$ cat config.mk
export PLATFORM = asap7
export DESIGN_NAME = mix
export DESIGN_NICKNAME = d
export VERILOG_FILES = /design/src/rtl/mix.sv
export SDC_FILE = /design/constraint.sdc
export NUM_CORES = 1
export LEC_CHECK = 0
export BUFFER_PORTS_ARGS = -buffer_cell BUFx2_ASAP7_75t_R
export CAP_MARGIN = 25
export CORE_MARGIN = 1.2
export CORE_UTILIZATION = 40
export CORNER = WC
export CTS_CLUSTER_SIZE = 20
export DETAILED_ROUTE_END_ITERATION = 7
export GPL_ROUTABILITY_DRIVEN = 0
export PLACE_DENSITY = 0.76
export SETUP_SLACK_MARGIN = 5.0
export SLEW_MARGIN = 0
export SYNTH_ARGS = -nofsm -noshare
export SYNTH_HDL_FRONTEND = slang
export SYNTH_SLANG_ARGS = --single-unit
$ cat constraint.sdc
# times in ps, capacitances in fF
create_clock -name clk -period 617 [get_ports clk]
set_clock_uncertainty 15 [all_clocks]
set_input_delay 92.55 -clock clk [delete_from_list [all_inputs] [get_ports clk]]
set_output_delay 92.55 -clock clk [all_outputs]
set_load 1 [all_outputs]
$ cat src/rtl/mix.sv
`default_nettype none
// ============================================================================
// mix : registered AES ShiftRows / InvShiftRows stage, 1-cycle latency
// Rev 1.0
// ============================================================================
module mix #(
   parameter int DATA_WIDTH = 128,
   parameter bit INVERSE    = 1'b0
) (
   input  logic                  clk,
   input  logic                  rst,
   input  logic                  shiftRow_valid_in,
   input  logic [DATA_WIDTH-1:0] shiftRow_data_in,
   output logic [DATA_WIDTH-1:0] shiftRow_data_out,
   output logic                  shiftRow_valid_out
);

   logic [DATA_WIDTH-1:0] w_shifted;
   logic [DATA_WIDTH-1:0] r_data;
   logic                  r_valid;

   if (DATA_WIDTH != 128) begin : g_bad_width
      $error("mix: DATA_WIDTH must be 128");
   end

   // Byte b[4c+r] is s[r][c]; each output byte copies one input byte of the same row.
   for (genvar r = 0; r < 4; r++) begin : g_row
      for (genvar c = 0; c < 4; c++) begin : g_col
         localparam int c_SRC_COL = INVERSE ? ((c - r + 4) % 4) : ((c + r) % 4);
         assign w_shifted[127-8*(4*c+r) -: 8] = shiftRow_data_in[127-8*(4*c_SRC_COL+r) -: 8];
      end
   end

   always_ff @(posedge clk or negedge rst) begin
      if (!rst) begin
         r_data  <= '0;
         r_valid <= 1'b0;
      end else begin
         r_valid <= shiftRow_valid_in;
         if (shiftRow_valid_in) begin
            r_data <= w_shifted;
         end
      end
   end

   assign shiftRow_data_out  = r_data;
   assign shiftRow_valid_out = r_valid;

endmodule
`default_nettype wire

$ cat asap7_excerpts/config.mk
# From asap7/config.mk (excerpt)
# The design's config.mk overrides what is set with ?=.
export DONT_USE_CELLS          = *x1p*_ASAP7* *xp*_ASAP7*
export DONT_USE_CELLS          += SDF* ICG*
export MIN_ROUTING_LAYER       ?= M2
export MIN_CLK_ROUTING_LAYER   ?= M4
export MAX_ROUTING_LAYER       ?= M7
$ cat asap7_excerpts/tech.lef
# From asap7/lef/asap7_tech_1x_201209.lef (excerpt)
LAYER M1
  TYPE ROUTING ;
  DIRECTION VERTICAL ;
  PITCH 0.036 ;
  WIDTH 0.018 ;
END M1
LAYER M2
  TYPE ROUTING ;
  DIRECTION HORIZONTAL ;
  WIDTH 0.018 ;
  PITCH 0.045 0.036 ;
END M2
LAYER M3
  TYPE ROUTING ;
  DIRECTION VERTICAL ;
  PITCH 0.036 ;
  WIDTH 0.018 ;
END M3
LAYER M4
  TYPE ROUTING ;
  DIRECTION HORIZONTAL ;
  PITCH 0.048 ;
  WIDTH 0.024 ;
END M4
LAYER M5
  TYPE ROUTING ;
  DIRECTION VERTICAL ;
  PITCH 0.048 ;
  WIDTH 0.024 ;
END M5
LAYER M6
  TYPE ROUTING ;
  DIRECTION HORIZONTAL ;
  PITCH 0.064 ;
  WIDTH 0.032 ;
END M6
LAYER M7
  TYPE ROUTING ;
  DIRECTION VERTICAL ;
  PITCH 0.064 ;
  WIDTH 0.032 ;
  TYPE ROUTING ;
  DIRECTION VERTICAL ;
END M7
# From asap7/lef/asap7sc7p5t_28_R_1x_220121a.lef (excerpt)
SITE asap7sc7p5t
  CLASS CORE ;
  SIZE 0.054 BY 0.270 ;
END asap7sc7p5t
$ cat asap7_excerpts/setRC.tcl
# From asap7/setRC.tcl (excerpt)
# kohm/um and fF/um, for estimates until the routed wires are extracted.
set_layer_rc -layer M2 -resistance 4.62311E-02 -capacitance 1.84542E-01
set_layer_rc -layer M3 -resistance 3.63251E-02 -capacitance 1.53955E-01
set_layer_rc -layer M4 -resistance 2.03083E-02 -capacitance 1.89434E-01
set_layer_rc -layer M5 -resistance 1.93005E-02 -capacitance 1.71593E-01
set_layer_rc -layer M6 -resistance 1.18619E-02 -capacitance 1.76146E-01
set_layer_rc -layer M7 -resistance 1.25311E-02 -capacitance 1.47030E-01
set_wire_rc -signal -resistance 3.23151E-02 -capacitance 1.73323E-01
set_wire_rc -clock -resistance 5.13971E-02 -capacitance 1.44549E-01
$ cat asap7_excerpts/cells.lib
/* Parts of the Liberty data used for synthesis and timing (excerpt, values as in the source).
   Cells: for some kinds of gate, the type with the most total area after synthesis of run 1. It
   also covers part of the worst setup path after layout of run 1. Delay tables are given for some
   arcs of that path, cut to the rows and columns near its slews and loads. Units and nominal
   conditions, the same in each file, are given once. Other cells, attributes and tables are
   omitted. */
/* asap7/lib/NLDM/asap7sc7p5t_AO_RVT_SS_nldm_211120.lib.gz */
library (asap7sc7p5t_AO_RVT_SS_nldm_211120) {
  delay_model : table_lookup;
  capacitive_load_unit (1,ff);
  leakage_power_unit : "1pW";
  time_unit : "1ps";
  voltage_unit : "1V";
  nom_temperature : 100;
  nom_voltage : 0.63;
  operating_conditions (PVT_0P63V_100C) {
    process : 1;
    temperature : 100;
    voltage : 0.63;
  }
  cell (AO21x1_ASAP7_75t_R) {
    area : 0.08748;
    leakage_power () {
      value : 1595.57;
    }
    pin (Y) {
      direction : output;
      function : "(A1 * A2) + (B)";
    }
    pin (A1) {
      direction : input;
      capacitance : 0.514506;
      rise_capacitance : 0.514506;
      fall_capacitance : 0.50706;
    }
    pin (A2) {
      direction : input;
      capacitance : 0.528252;
      rise_capacitance : 0.528014;
      fall_capacitance : 0.528252;
    }
    pin (B) {
      direction : input;
      capacitance : 0.529141;
      rise_capacitance : 0.525341;
      fall_capacitance : 0.529141;
    }
  }
}
/* asap7/lib/NLDM/asap7sc7p5t_INVBUF_RVT_SS_nldm_220122.lib.gz */
library (asap7sc7p5t_INVBUF_RVT_SS_nldm_211120) {
  lu_table_template (delay_template_7x7_x1) {
    variable_1 : input_net_transition;
    variable_2 : total_output_net_capacitance;
  }
  cell (BUFx2_ASAP7_75t_R) {
    area : 0.0729;
    pin (Y) {
      direction : output;
      function : "A";
      timing () {
        related_pin : "A";
        timing_sense : positive_unate;
        timing_type : combinational;
        cell_rise (delay_template_7x7_x1) {
          index_1 ("10, 20, 40");
          index_2 ("1.44, 2.88, 5.76");
          values ( \
            "26.3042, 31.6256, 41.1868", \
            "29.897, 35.1704, 44.8399", \
            "36.702, 41.9959, 51.6744" \
          );
        }
      }
    }
    pin (A) {
      direction : input;
      capacitance : 0.5065;
      rise_capacitance : 0.5065;
      fall_capacitance : 0.506375;
    }
  }
  cell (INVx1_ASAP7_75t_R) {
    area : 0.04374;
    leakage_power () {
      value : 707.158;
    }
    pin (Y) {
      direction : output;
      function : "!A";
      timing () {
        related_pin : "A";
        timing_sense : negative_unate;
        timing_type : combinational;
        cell_rise (delay_template_7x7_x1) {
          index_1 ("40, 80");
          index_2 ("0.72, 1.44");
          values ( \
            "20.1677, 26.8262", \
            "26.7299, 36.0015" \
          );
        }
      }
    }
    pin (A) {
      direction : input;
      capacitance : 0.578766;
      rise_capacitance : 0.578766;
      fall_capacitance : 0.578112;
    }
  }
}
/* asap7/lib/NLDM/asap7sc7p5t_SEQ_RVT_SS_nldm_220123.lib */
library (asap7sc7p5t_SEQ_RVT_SS_nldm_220123) {
  lu_table_template (delay_template_7x7) {
    variable_1 : input_net_transition;
    variable_2 : total_output_net_capacitance;
  }
  cell (DFFASRHQNx1_ASAP7_75t_R) {
    area : 0.37908;
    leakage_power () {
      value : 4004.39;
    }
    pin (QN) {
      direction : output;
      function : "IQN";
      timing () {
        related_pin : "CLK";
        timing_sense : non_unate;
        timing_type : rising_edge;
        cell_fall (delay_template_7x7) {
          index_1 ("20, 40");
          index_2 ("1.44, 2.88, 5.76");
          values ( \
            "95.2297, 109.433, 129.978", \
            "102.134, 116.347, 136.878" \
          );
        }
      }
    }
    pin (CLK) {
      direction : input;
      capacitance : 0.433982;
      rise_capacitance : 0.433982;
      fall_capacitance : 0.433396;
    }
    pin (D) {
      direction : input;
      capacitance : 0.527811;
      rise_capacitance : 0.527811;
      fall_capacitance : 0.521693;
    }
    pin (RESETN) {
      direction : input;
      capacitance : 0.704025;
      rise_capacitance : 0.704025;
      fall_capacitance : 0.701066;
    }
    pin (SETN) {
      direction : input;
      capacitance : 1.02641;
      rise_capacitance : 1.02641;
      fall_capacitance : 1.0259;
    }
    ff (IQN,IQNN) {
      clear : "!SETN";
      clocked_on : "CLK";
      next_state : "!D";
      preset : "!RESETN";
    }
  }
}
/* asap7/lib/NLDM/asap7sc7p5t_SIMPLE_RVT_SS_nldm_211120.lib.gz */
library (asap7sc7p5t_SIMPLE_RVT_SS_nldm_211120) {
  cell (NOR2x1_ASAP7_75t_R) {
    area : 0.08748;
    leakage_power () {
      value : 1352.53;
    }
    pin (Y) {
      direction : output;
      function : "(!A * !B)";
    }
    pin (A) {
      direction : input;
      capacitance : 0.940205;
      rise_capacitance : 0.913092;
      fall_capacitance : 0.940205;
    }
    pin (B) {
      direction : input;
      capacitance : 0.955654;
      rise_capacitance : 0.955654;
      fall_capacitance : 0.953931;
    }
  }
}
== Use of the excerpt's cells after synthesis of run 1 ==
{| class="wikitable"
|+ Instances and area
! cell type !! count !! area (µm²)
|-
| DFFASRHQNx1 || 129 || 48.901
|-
| AO21x1 || 127 || 11.110
|-
| NOR2x1 || 127 || 11.110
|-
| INVx1 || 130 || 5.686
|-
| BUFx2 || 9 || 0.656
|-
| other types (7) || 23 || 3.003
|-
| total || 545 || 80.467
|}

== Cell delays on the worst setup path of the routed design of run 1 ==
With extracted wires. A load is pins plus wire; the timer also models wire resistance, so a delay can differ from the table's value at that load.

* Kind: flip-flop to output port
* Clock arrival at the launching flip-flop: 120.1 ps

{| class="wikitable"
|+ Arcs
! cell type !! arc !! transitions !! wire delay to the input (ps) !! slew at the input (ps) !! load capacitance (fF) !! cell delay (ps) !! arrival at the output (ps)
|-
| DFFASRHQNx1 || CLK->QN || rise->fall || 0.0 || 21.0 || 2.08 || 101.7 || 221.7
|-
| INVx1 || A->Y || fall->rise || 0.4 || 52.6 || 1.05 || 25.6 || 247.7
|-
| BUFx2 || A->Y || rise->rise || 0.2 || 29.9 || 1.64 || 33.9 || 281.8
|}

* Arrival time: 282.1 ps
* Required time: 509.4 ps
* Slack: 227.3 ps

==> impl_metrics.env, run 1 <==
export IMPL_yosysMostFrequentCell="INVx1"
export IMPL_cts_tree="done"
export IMPL_p_per_area_nw_per_um2=4020
export IMPL_cts_setup_buffers=0
export IMPL_worstMarginPinSlew_ps=223
export IMPL_synth_warning_count=1
export IMPL_syn_inst=545
export IMPL_p_sw_mw=0.133
export IMPL_critPathBufInv=2
export IMPL_cts_resized=0
export IMPL_setup_viol_count_final=0
export IMPL_worstHoldPathType="input pin to asynchronous set/reset pin"
export IMPL_gr_total_overflow=0
export IMPL_synth_area_um2=80.5
export IMPL_area_growth_pct=49.4
export IMPL_dieArea_um2=275
export IMPL_maxCapViolCount=0
export IMPL_combPwrFrac_pct=19.9
export IMPL_synth_largest_area_cell="DFFASRHQNx1"
export IMPL_track_usage_pct=8.79
export IMPL_worst_setup_path_start_kind="flip-flop"
export IMPL_wl_per_cell_um=1.71
export IMPL_insertion_delay_ps=121
export IMPL_core_area_um2=194
export IMPL_post_dp_hpwl_mm=1.44
export IMPL_die_w_um=16.6
export IMPL_reg2regPathDepth=2
export IMPL_crit_path_end_kind="output port"
export IMPL_root_buffer="BUFx4"
export IMPL_drive_gt1_share_pct=40.0
export IMPL_period_needed_ps=390
export IMPL_cp_data_required_time_ps=509
export IMPL_syn_avg_cell_area_um2=0.148
export IMPL_ys_async_sr_fraction_pct=100
export IMPL_p_int_mw=0.348
export IMPL_clk_pin_slew_ps=23
export IMPL_synth_top_cell_area_share_pct=60.8
export IMPL_synthTopCellsByCount="INVx1, DFFASRHQNx1, AO21x1, NOR2x1, BUFx6f"
export IMPL_synth_cell_types=12
export IMPL_fin_setup_tns_ps=0
export IMPL_row_count=51
export IMPL_synth_seq_area_share_pct=60.8
export IMPL_drt_initial_drc_count=153
export IMPL_slew_viol_final=0
export IMPL_clk_path_buf_depth=2
export IMPL_ys_ff_latch=129
export IMPL_drtPass1Iterations=4
export IMPL_wl_m3_um=905
export IMPL_status="finished, final reports clean"
export IMPL_max_freq_mhz=2570
export IMPL_wl_m2_um=692
export IMPL_cts_htree_levels=4
export IMPL_slowest_stage="DFFASRHQNx1"
export IMPL_hold_worst_slack_ps=6.70
export IMPL_drc=0
export IMPL_reg2reg_from="shiftRow_data_out[28]"
export IMPL_die_h_um=16.6
export IMPL_relSlewSlack_pct=30.3
export IMPL_initial_utilization_pct=41.5
export IMPL_grt_first_pass_wirelength_mm=3.16
export IMPL_cts_num_sinks=129
export IMPL_rsz0062_at_grt="false"
export IMPL_cp_top_family="flip-flops"
export IMPL_via_per_inst=5.59
export IMPL_wl_m4_um=243
export IMPL_diodes=0
export IMPL_ant_nets=0
export IMPL_leakagePower_nw=1100
export IMPL_final_hold_viol_count=0
export IMPL_setup_worst_path_class="flip-flop to output port"
export IMPL_nets=1192
export IMPL_path_max_fanout=2
export IMPL_io_pins=260
export IMPL_cts_made_buffers=17
export IMPL_critical_path_arrival_ps=282
export IMPL_rrSetupSlack_ps=416
export IMPL_timing_final_crit_share_pct=63.2
export IMPL_crit_chain="INVx1, BUFx2"
export IMPL_ys_flop_type="DFFASRHQNx1"
export IMPL_cts_hold_buffers=129
export IMPL_portBuffers=259
export IMPL_p_sw_share_pct=27.7
export IMPL_p_clk_share_pct=41.4
export IMPL_vdd_drop_max_mv=1.75
export IMPL_routed_wl_mm=2.00
export IMPL_ys_top_cells_by_area="DFFASRHQNx1, AO21x1, NOR2x1, INVx1, BUFx6f"
export IMPL_sequentialPowerShare_pct=38.7
export IMPL_grt_pass1_vias=6409
export IMPL_fin_util_pct=61.9
export IMPL_r2r_end="shiftRow_data_out[28]"
export IMPL_cp_slowest_stage_delay_ps=102
export IMPL_num_vias=6563
export IMPL_grt_max_degree=95
-- final cells by class --
type                    count  area, um2
multi-input cells         256       22.4
well taps                 102       2.97
inverters                 130       5.69
clock inverters             6      0.525
tie cells                 129       5.64
clock buffers              24       4.61
repair buffers            398       29.5
fillers                   941       73.9
flip-flops and latches    129       48.9
-- worst max-delay path by stage --
| stage | from | endpoint | depth (start not counted) | slack, ps |
|---|---|---|---|---|
| final | shiftRow_data_out[13] | shiftRow_data_out[13] | 2 | 227 |
| after global routing | shiftRow_data_out[5] | shiftRow_data_out[5] | 2 | 213 |
| after CTS | shiftRow_data_out[5] | shiftRow_data_out[5] | 2 | 226 |
| after detailed placement | shiftRow_valid_in | shiftRow_data_out[95] | 4 | 211 |
| after global placement | shiftRow_valid_in | shiftRow_data_out[91] | 4 | 214 |
| after floorplan | shiftRow_valid_in | shiftRow_data_out[126] | 4 | 341 |
-- kinds of logic after synthesis --
logic type,share of synthesized area [%]
buffers and inverters,11.3
AO/OA/AOI/OAI,13.9
flip-flops,60.8
other,0.0544
AND/OR/NAND/NOR,13.9
-- registers in the layout, summed over array words and instances, names as in the netlist --
register / cells
shiftRow_data_out: 128
shiftRow_valid_out: 1
-- power groups by stage --
stage | combinational [mW] | sequential (mW) | clock [mW]
after floorplan | 0.0484 | 0.187 | 0
after global placement | 0.0837 | 0.189 | 0
after detailed placement | 0.0847 | 0.189 | 0
after CTS | 0.0960 | 0.187 | 0.203
after global routing | 0.102 | 0.188 | 0.210
final | 0.0961 | 0.187 | 0.200
-- per-layer routing --
layer  up-vias  part of all wire (%)  GRT usage [%]
M1        2515                     -              -
M2        3349                    35           18.3
M3         528                    45           16.4
M4         169                    12           4.30
M5           2                   8.0           4.48
M6           0                     0              0
M7           -                     0              0
-- cells in the final DEF, fill, tap and decap left out, drive strengths merged --
master	Yosys	routed
BUF	29	422
INV	130	136
DFFASRHQN	129	129
TIEHI	1	129
NOR2	127	127
AO21	127	127
NAND2	1	1
OA21	1	1
-- per-stage QoR --
stage	instances	total power [mW]	setup slack, ps	instance area (um2)
after floorplan	673	0.236	341	86.1
after global placement	1014	0.273	214	106
after detailed placement	1014	0.274	211	106
after CTS	1173	0.486	226	120
after global routing	1174	0.500	213	120
final	1174	0.483	227	120
No activity file was read; power rests on OpenSTA's default activity.
==> run 2: changes to the inputs <==
==> constraint.sdc (replaced) <==
# times in ps, capacitances in fF
create_clock -name clk -period 370 [get_ports clk]
set_clock_uncertainty 15 [all_clocks]
set_input_delay 55.5 -clock clk [delete_from_list [all_inputs] [get_ports clk]]
set_output_delay 55.5 -clock clk [all_outputs]
set_load 1 [all_outputs]
==> run 2 against run 1 <==
Compared with the run above:
- die area unchanged
- critical endpoint is now shiftRow_data_out[97]
- register-to-register slack worse by 290 ps
- setup slack worse by 210 ps
- hold slack better by 2.0 ps
- utilization up 10 points
- via count up 23%
- clock-buffer cell count down 2
- combinational power up 120%
- routed wire length up 24%
- non-clock buffer count up 267
- power up 78%
==> impl_metrics.env, run 2 (synthesis gave the netlist of run 1 again) <==
export IMPL_ant_nets=0
export IMPL_clk_path_buf_depth=2
export IMPL_diodes=0
export IMPL_initial_utilization_pct=41.5
export IMPL_p_per_area_nw_per_um2=6120
export IMPL_final_hold_viol_count=0
export IMPL_routed_wl_mm=2.47
export IMPL_final_cell_mix="BUFx2, INVx1, DFFASRHQNx1, TIEHIx1"
export IMPL_die_w_um=16.6
export IMPL_timing_final_crit_share_pct=96.1
export IMPL_r2r_end="shiftRow_data_out[14]"
export IMPL_post_dp_hpwl_mm=1.50
export IMPL_gr_total_overflow=0
export IMPL_worst_setup_path_start_kind="flip-flop"
export IMPL_status="finished, final reports clean"
export IMPL_crit_path_end_kind="output port"
export IMPL_wl_per_cell_um=1.71
export IMPL_portBuffers=259
export IMPL_num_vias=8046
export IMPL_hold_depth=4
export IMPL_setup_worst_path_class="flip-flop to output port"
export IMPL_core_area_um2=194
export IMPL_vdd_drop_max_mv=2.95
export IMPL_row_count=51
export IMPL_area_growth_pct=74.3
export IMPL_grt_pass1_vias=6953
export IMPL_final_common_cell="BUFx2"
export IMPL_drt_initial_drc_count=162
export IMPL_relSlewSlack_pct=56.9
export IMPL_grt_first_pass_wirelength_mm=3.41
export IMPL_setup_viol_count_final=0
export IMPL_critical_path_arrival_ps=285
export IMPL_hold_worst_slack_ps=8.71
export IMPL_path_max_fanout=2
export IMPL_insertion_delay_ps=121
export IMPL_track_usage_pct=9.54
export IMPL_grt_max_degree=58
export IMPL_io_pins=260
export IMPL_period_needed_ps=356
export IMPL_reg2regPathDepth=4
export IMPL_worstHoldPathType="input pin to flip-flop"
export IMPL_rrSetupSlack_ps=124
export IMPL_dieArea_um2=275
export IMPL_die_h_um=16.6
export IMPL_cts_made_buffers=17
export IMPL_cts_htree_levels=4
export IMPL_root_buffer="BUFx4"
export IMPL_hold_end="shiftRow_data_out[63]"
export IMPL_leakagePower_nw=1380
export IMPL_drc=0
export IMPL_max_freq_mhz=2810
export IMPL_cts_tree="done"
export IMPL_drive_gt1_share_pct=52.1
export IMPL_reg2reg_from="shiftRow_data_out[14]"
export IMPL_slew_viol_final=0
export IMPL_via_per_inst=5.58
export IMPL_largest_reg_flops=128
export IMPL_cts_num_sinks=129
export IMPL_maxCapViolCount=0
export IMPL_drtPass1Iterations=4
export IMPL_hp_start="shiftRow_data_in[63]"
export IMPL_fin_util_pct=72.3
export IMPL_cp_data_required_time_ps=300
export IMPL_clk_pin_slew_ps=22
export IMPL_worstMarginPinSlew_ps=138
export IMPL_nets=1459
==> run 2: timing repair <==
| action | 4_1_cts | 5_1_grt |
|---|---|---|
| endpoints found under the setup margin | 0 | 1 |
| setup buffers | 0 | 1 |
| hold buffers | 214 | 174 |
| endpoints found under the hold margin | 171 | 59 |
==> run 2: worst max path at each step <==
stage	from	endpoint	slack (ps)	cells past startpoint
2_1_floorplan	shiftRow_valid_in	shiftRow_data_out[126]	131	4
3_3_place_gp	shiftRow_valid_in	shiftRow_data_out[16]	77	4
3_5_place_dp	shiftRow_valid_in	shiftRow_data_out[102]	74	4
4_1_cts	shiftRow_data_out[25]	shiftRow_data_out[25]	13	2
5_1_grt	shiftRow_data_out[97]	shiftRow_data_out[97]	-0.3	2
6_report	shiftRow_data_out[97]	shiftRow_data_out[97]	14	2
==> run 2: where the power goes <==
group	switching, mW	total [mW]	internal (mW)
clock	0.138	0.332	0.194
sequential	0.0231	0.312	0.288
combinational	0.0897	0.215	0.124
==> run 2: final cells by class <==
cell class | count | area [um2]
timing repair buffer | 665 | 49.5
sequential | 129 | 48.9
tie | 129 | 5.64
fill | 812 | 53.8
clock inverter | 10 | 0.904
tap | 102 | 2.97
multi-input combinational | 256 | 22.4
inverter | 130 | 5.69
clock buffer | 22 | 4.20
==> run 2: per-layer routing <==
metal	wire length [um]	GRT usage, %
M7	0	0
M5	164	4.68
M4	277	4.47
M6	0	0
M3	1270	19.4
M2	761	18.3
==> run 2: critical path: stages, from the launching register on <==
cell and delay, ps:
DFFASRHQNx1 104, INVx1 26, BUFx2 34
==> run 2: per-stage QoR <==
| stage | cells | setup TNS [ps] | total power [mW] | setup WS (ps) | area (um2) |
|---|---|---|---|---|---|
| 4_1_cts | 1268 | 0 | 0.826 | 13.5 | 127 |
| 3_3_place_gp | 1022 | 0 | 0.457 | 77.0 | 107 |
| 2_1_floorplan | 673 | 0 | 0.393 | 131 | 86.1 |
| 5_1_grt | 1443 | -0.343 | 0.886 | -0.343 | 140 |
| 3_5_place_dp | 1022 | 0 | 0.459 | 73.8 | 107 |
| 6_report | 1443 | 0 | 0.859 | 14.5 | 140 |
==> run 3: changes to the inputs <==
--- a/config.mk
+++ b/config.mk
@@ -7,13 +7,17 @@
 export LEC_CHECK = 0
 export BUFFER_PORTS_ARGS = -buffer_cell BUFx2_ASAP7_75t_R
 export CAP_MARGIN = 25
+export CELL_PAD_IN_SITES_DETAIL_PLACEMENT = 1
+export CELL_PAD_IN_SITES_GLOBAL_PLACEMENT = 2
+export CORE_ASPECT_RATIO = 0.8
 export CORE_MARGIN = 1.2
-export CORE_UTILIZATION = 40
+export CORE_UTILIZATION = 31
 export CORNER = WC
 export CTS_CLUSTER_SIZE = 20
 export DETAILED_ROUTE_END_ITERATION = 7
 export GPL_ROUTABILITY_DRIVEN = 0
-export PLACE_DENSITY = 0.76
+export GPL_TIMING_DRIVEN = 0
+export PLACE_DENSITY = 0.89
 export SETUP_SLACK_MARGIN = 5.0
 export SLEW_MARGIN = 0
 export SYNTH_ARGS = -nofsm -noshare
==> run 3 against run 2 <==
Compared with the run above:
- final area up 1.7%
- combinational power increased by 5%
- die area up 25%
- power is 0.97% lower
- global-route usage decreased by 0.54 points
- clock power decreased by 5%
- critical path depth is the same
- via count is 1.3% higher
- setup slack got worse by 3.8 ps
- maximum frequency down 1.1%
- flip-flop and latch count unchanged
- routed wire length grew 20%
==> impl_metrics.env, run 3 (synthesis gave the netlist of run 1 again) <==
export IMPL_status="finished, final reports clean"
export IMPL_final_hold_viol_count=0
export IMPL_gr_total_overflow=0
export IMPL_num_vias=8153
export IMPL_grt_max_degree=54
export IMPL_crit_path_end_kind="output port"
export IMPL_area_growth_pct=77.2
export IMPL_stdcell_count=1467
export IMPL_via_per_inst=5.56
export IMPL_leakagePower_nw=1420
export IMPL_clk_path_buf_depth=2
export IMPL_rrSetupSlack_ps=118
export IMPL_io_pins=260
export IMPL_drt_initial_drc_count=118
export IMPL_period_needed_ps=359
export IMPL_grt_pass1_vias=7286
export IMPL_worstMarginPinSlew_ps=209
export IMPL_relSlewSlack_pct=34.6
export IMPL_cts_htree_levels=4
export IMPL_fin_area_um2=143
export IMPL_grt_first_pass_wirelength_mm=3.86
export IMPL_cts_made_buffers=17
export IMPL_timing_final_crit_share_pct=97.1
export IMPL_drc=0
export IMPL_drtPass1Iterations=4
export IMPL_p_per_area_nw_per_um2=5960
export IMPL_nets=1482
export IMPL_post_dp_hpwl_mm=1.68
export IMPL_clk_pin_slew_ps=23
export IMPL_regArea_um2=48.9
export IMPL_root_buffer="BUFx4"
export IMPL_cp_data_required_time_ps=300
export IMPL_die_w_um=20.4
export IMPL_m4_usage_pct=4.77
export IMPL_worst_setup_path_start_kind="flip-flop"
export IMPL_wl_m3_mm=1.52
export IMPL_fillCellCount=2031
export IMPL_worstHoldPathType="input pin to asynchronous set/reset pin"
export IMPL_routed_wl_mm=2.97
export IMPL_place_area_um2=109
export IMPL_insertion_delay_ps=123
export IMPL_critical_path_arrival_ps=289
export IMPL_row_count=52
export IMPL_hold_worst_slack_ps=10.0
export IMPL_largest_reg_flops=128
export IMPL_core_area_um2=252
export IMPL_setup_worst_path_class="flip-flop to output port"
export IMPL_busiest_layer="M2"
export IMPL_cts_num_sinks=129
export IMPL_dieArea_um2=343
export IMPL_dp_cells=1038
export IMPL_die_h_um=16.8
export IMPL_final_cell_mix="BUFx2, INVx1, DFFASRHQNx1, TIEHIx1"
export IMPL_m2_usage_pct=18.3
export IMPL_ant_nets=0
export IMPL_drive_gt1_share_pct=52.8
export IMPL_portBuffers=259
export IMPL_initial_utilization_pct=32.0
export IMPL_max_freq_mhz=2780
export IMPL_cts_tree="done"
export IMPL_path_max_fanout=2
export IMPL_diodes=0
export IMPL_track_usage_pct=9.00
export IMPL_vdd_drop_max_mv=2.43
export IMPL_wl_m4_um=323
export IMPL_setup_viol_count_final=0
export IMPL_rsz0062_at_grt="true"
export IMPL_slew_viol_final=0
export IMPL_final_common_cell="BUFx2"
export IMPL_multi_input_area_um2=22.4
export IMPL_maxCapViolCount=0
export IMPL_grtUsagem3_pct=17.7
export IMPL_wl_m2_um=979
export IMPL_wl_per_cell_um=2.02
==> run 3: power by group <==
group / leakage [nW] / internal, mW / switching (mW)
Clock: 90.8 / 0.171 / 0.143
Combinational: 1020 / 0.130 / 0.0947
Sequential: 307 / 0.288 / 0.0225
==> run 3: routing by layer <==
layer  share of wire (%)  up-vias
M2                    33     4358
M5                   5.1        2
M7                     0        -
M1                     -     3096
M3                    51      548
M6                     0        2
M4                    11      147
==> run 3: worst paths after layout <==
path	cells after the start	start	to
setup / recovery	2	shiftRow_data_out[15]	shiftRow_data_out[15]
hold / removal	5	rst	shiftRow_data_out[112]
setup reg to reg	4	shiftRow_data_out[9]	shiftRow_data_out[9]
hold reg to reg	2	shiftRow_data_out[126]	shiftRow_data_out[126]
max in group asynchronous	5	rst	shiftRow_data_out[16]
min in group clk	6	shiftRow_data_in[126]	shiftRow_data_out[126]
==> run 3: layout make-up <==
class | instances | share of cell area, %
Buffer | 29 | 2.40
Clock buffer | 19 | 2.54
Multi-Input combinational cell | 256 | 15.7
Tap cell | 104 | 2.13
Tie cell | 129 | 3.96
Clock inverter | 12 | 0.736
Sequential cell | 129 | 34.3
Inverter | 130 | 3.99
Timing Repair Buffer | 659 | 34.3
==> run 3: what timing repair did <==
item                                   4_1_cts  5_1_grt
endpoints found under the hold margin      258       59
hold buffers                               216      175
resized for setup                            0        1
setup buffers                                0        7
setup endpoints to repair                    0        8
==> run 3: metrics by stage <==
step           setup WS, ps  util (%)  power, mW  TNS [ps]
5_1_grt               -1.16      56.7      0.880     -1.16
6_report               10.6      56.7      0.850         0
3_5_place_dp           80.8      43.3      0.466         0
4_1_cts                11.8      51.4      0.815         0
2_1_floorplan           131         -      0.393         0
3_3_place_gp           -122      42.9      0.463    -14457
==> run 3: critical path: stages, from the launching register on <==
cell,delay [ps]
DFFASRHQNx1,104
INVx1,28
BUFx2,34
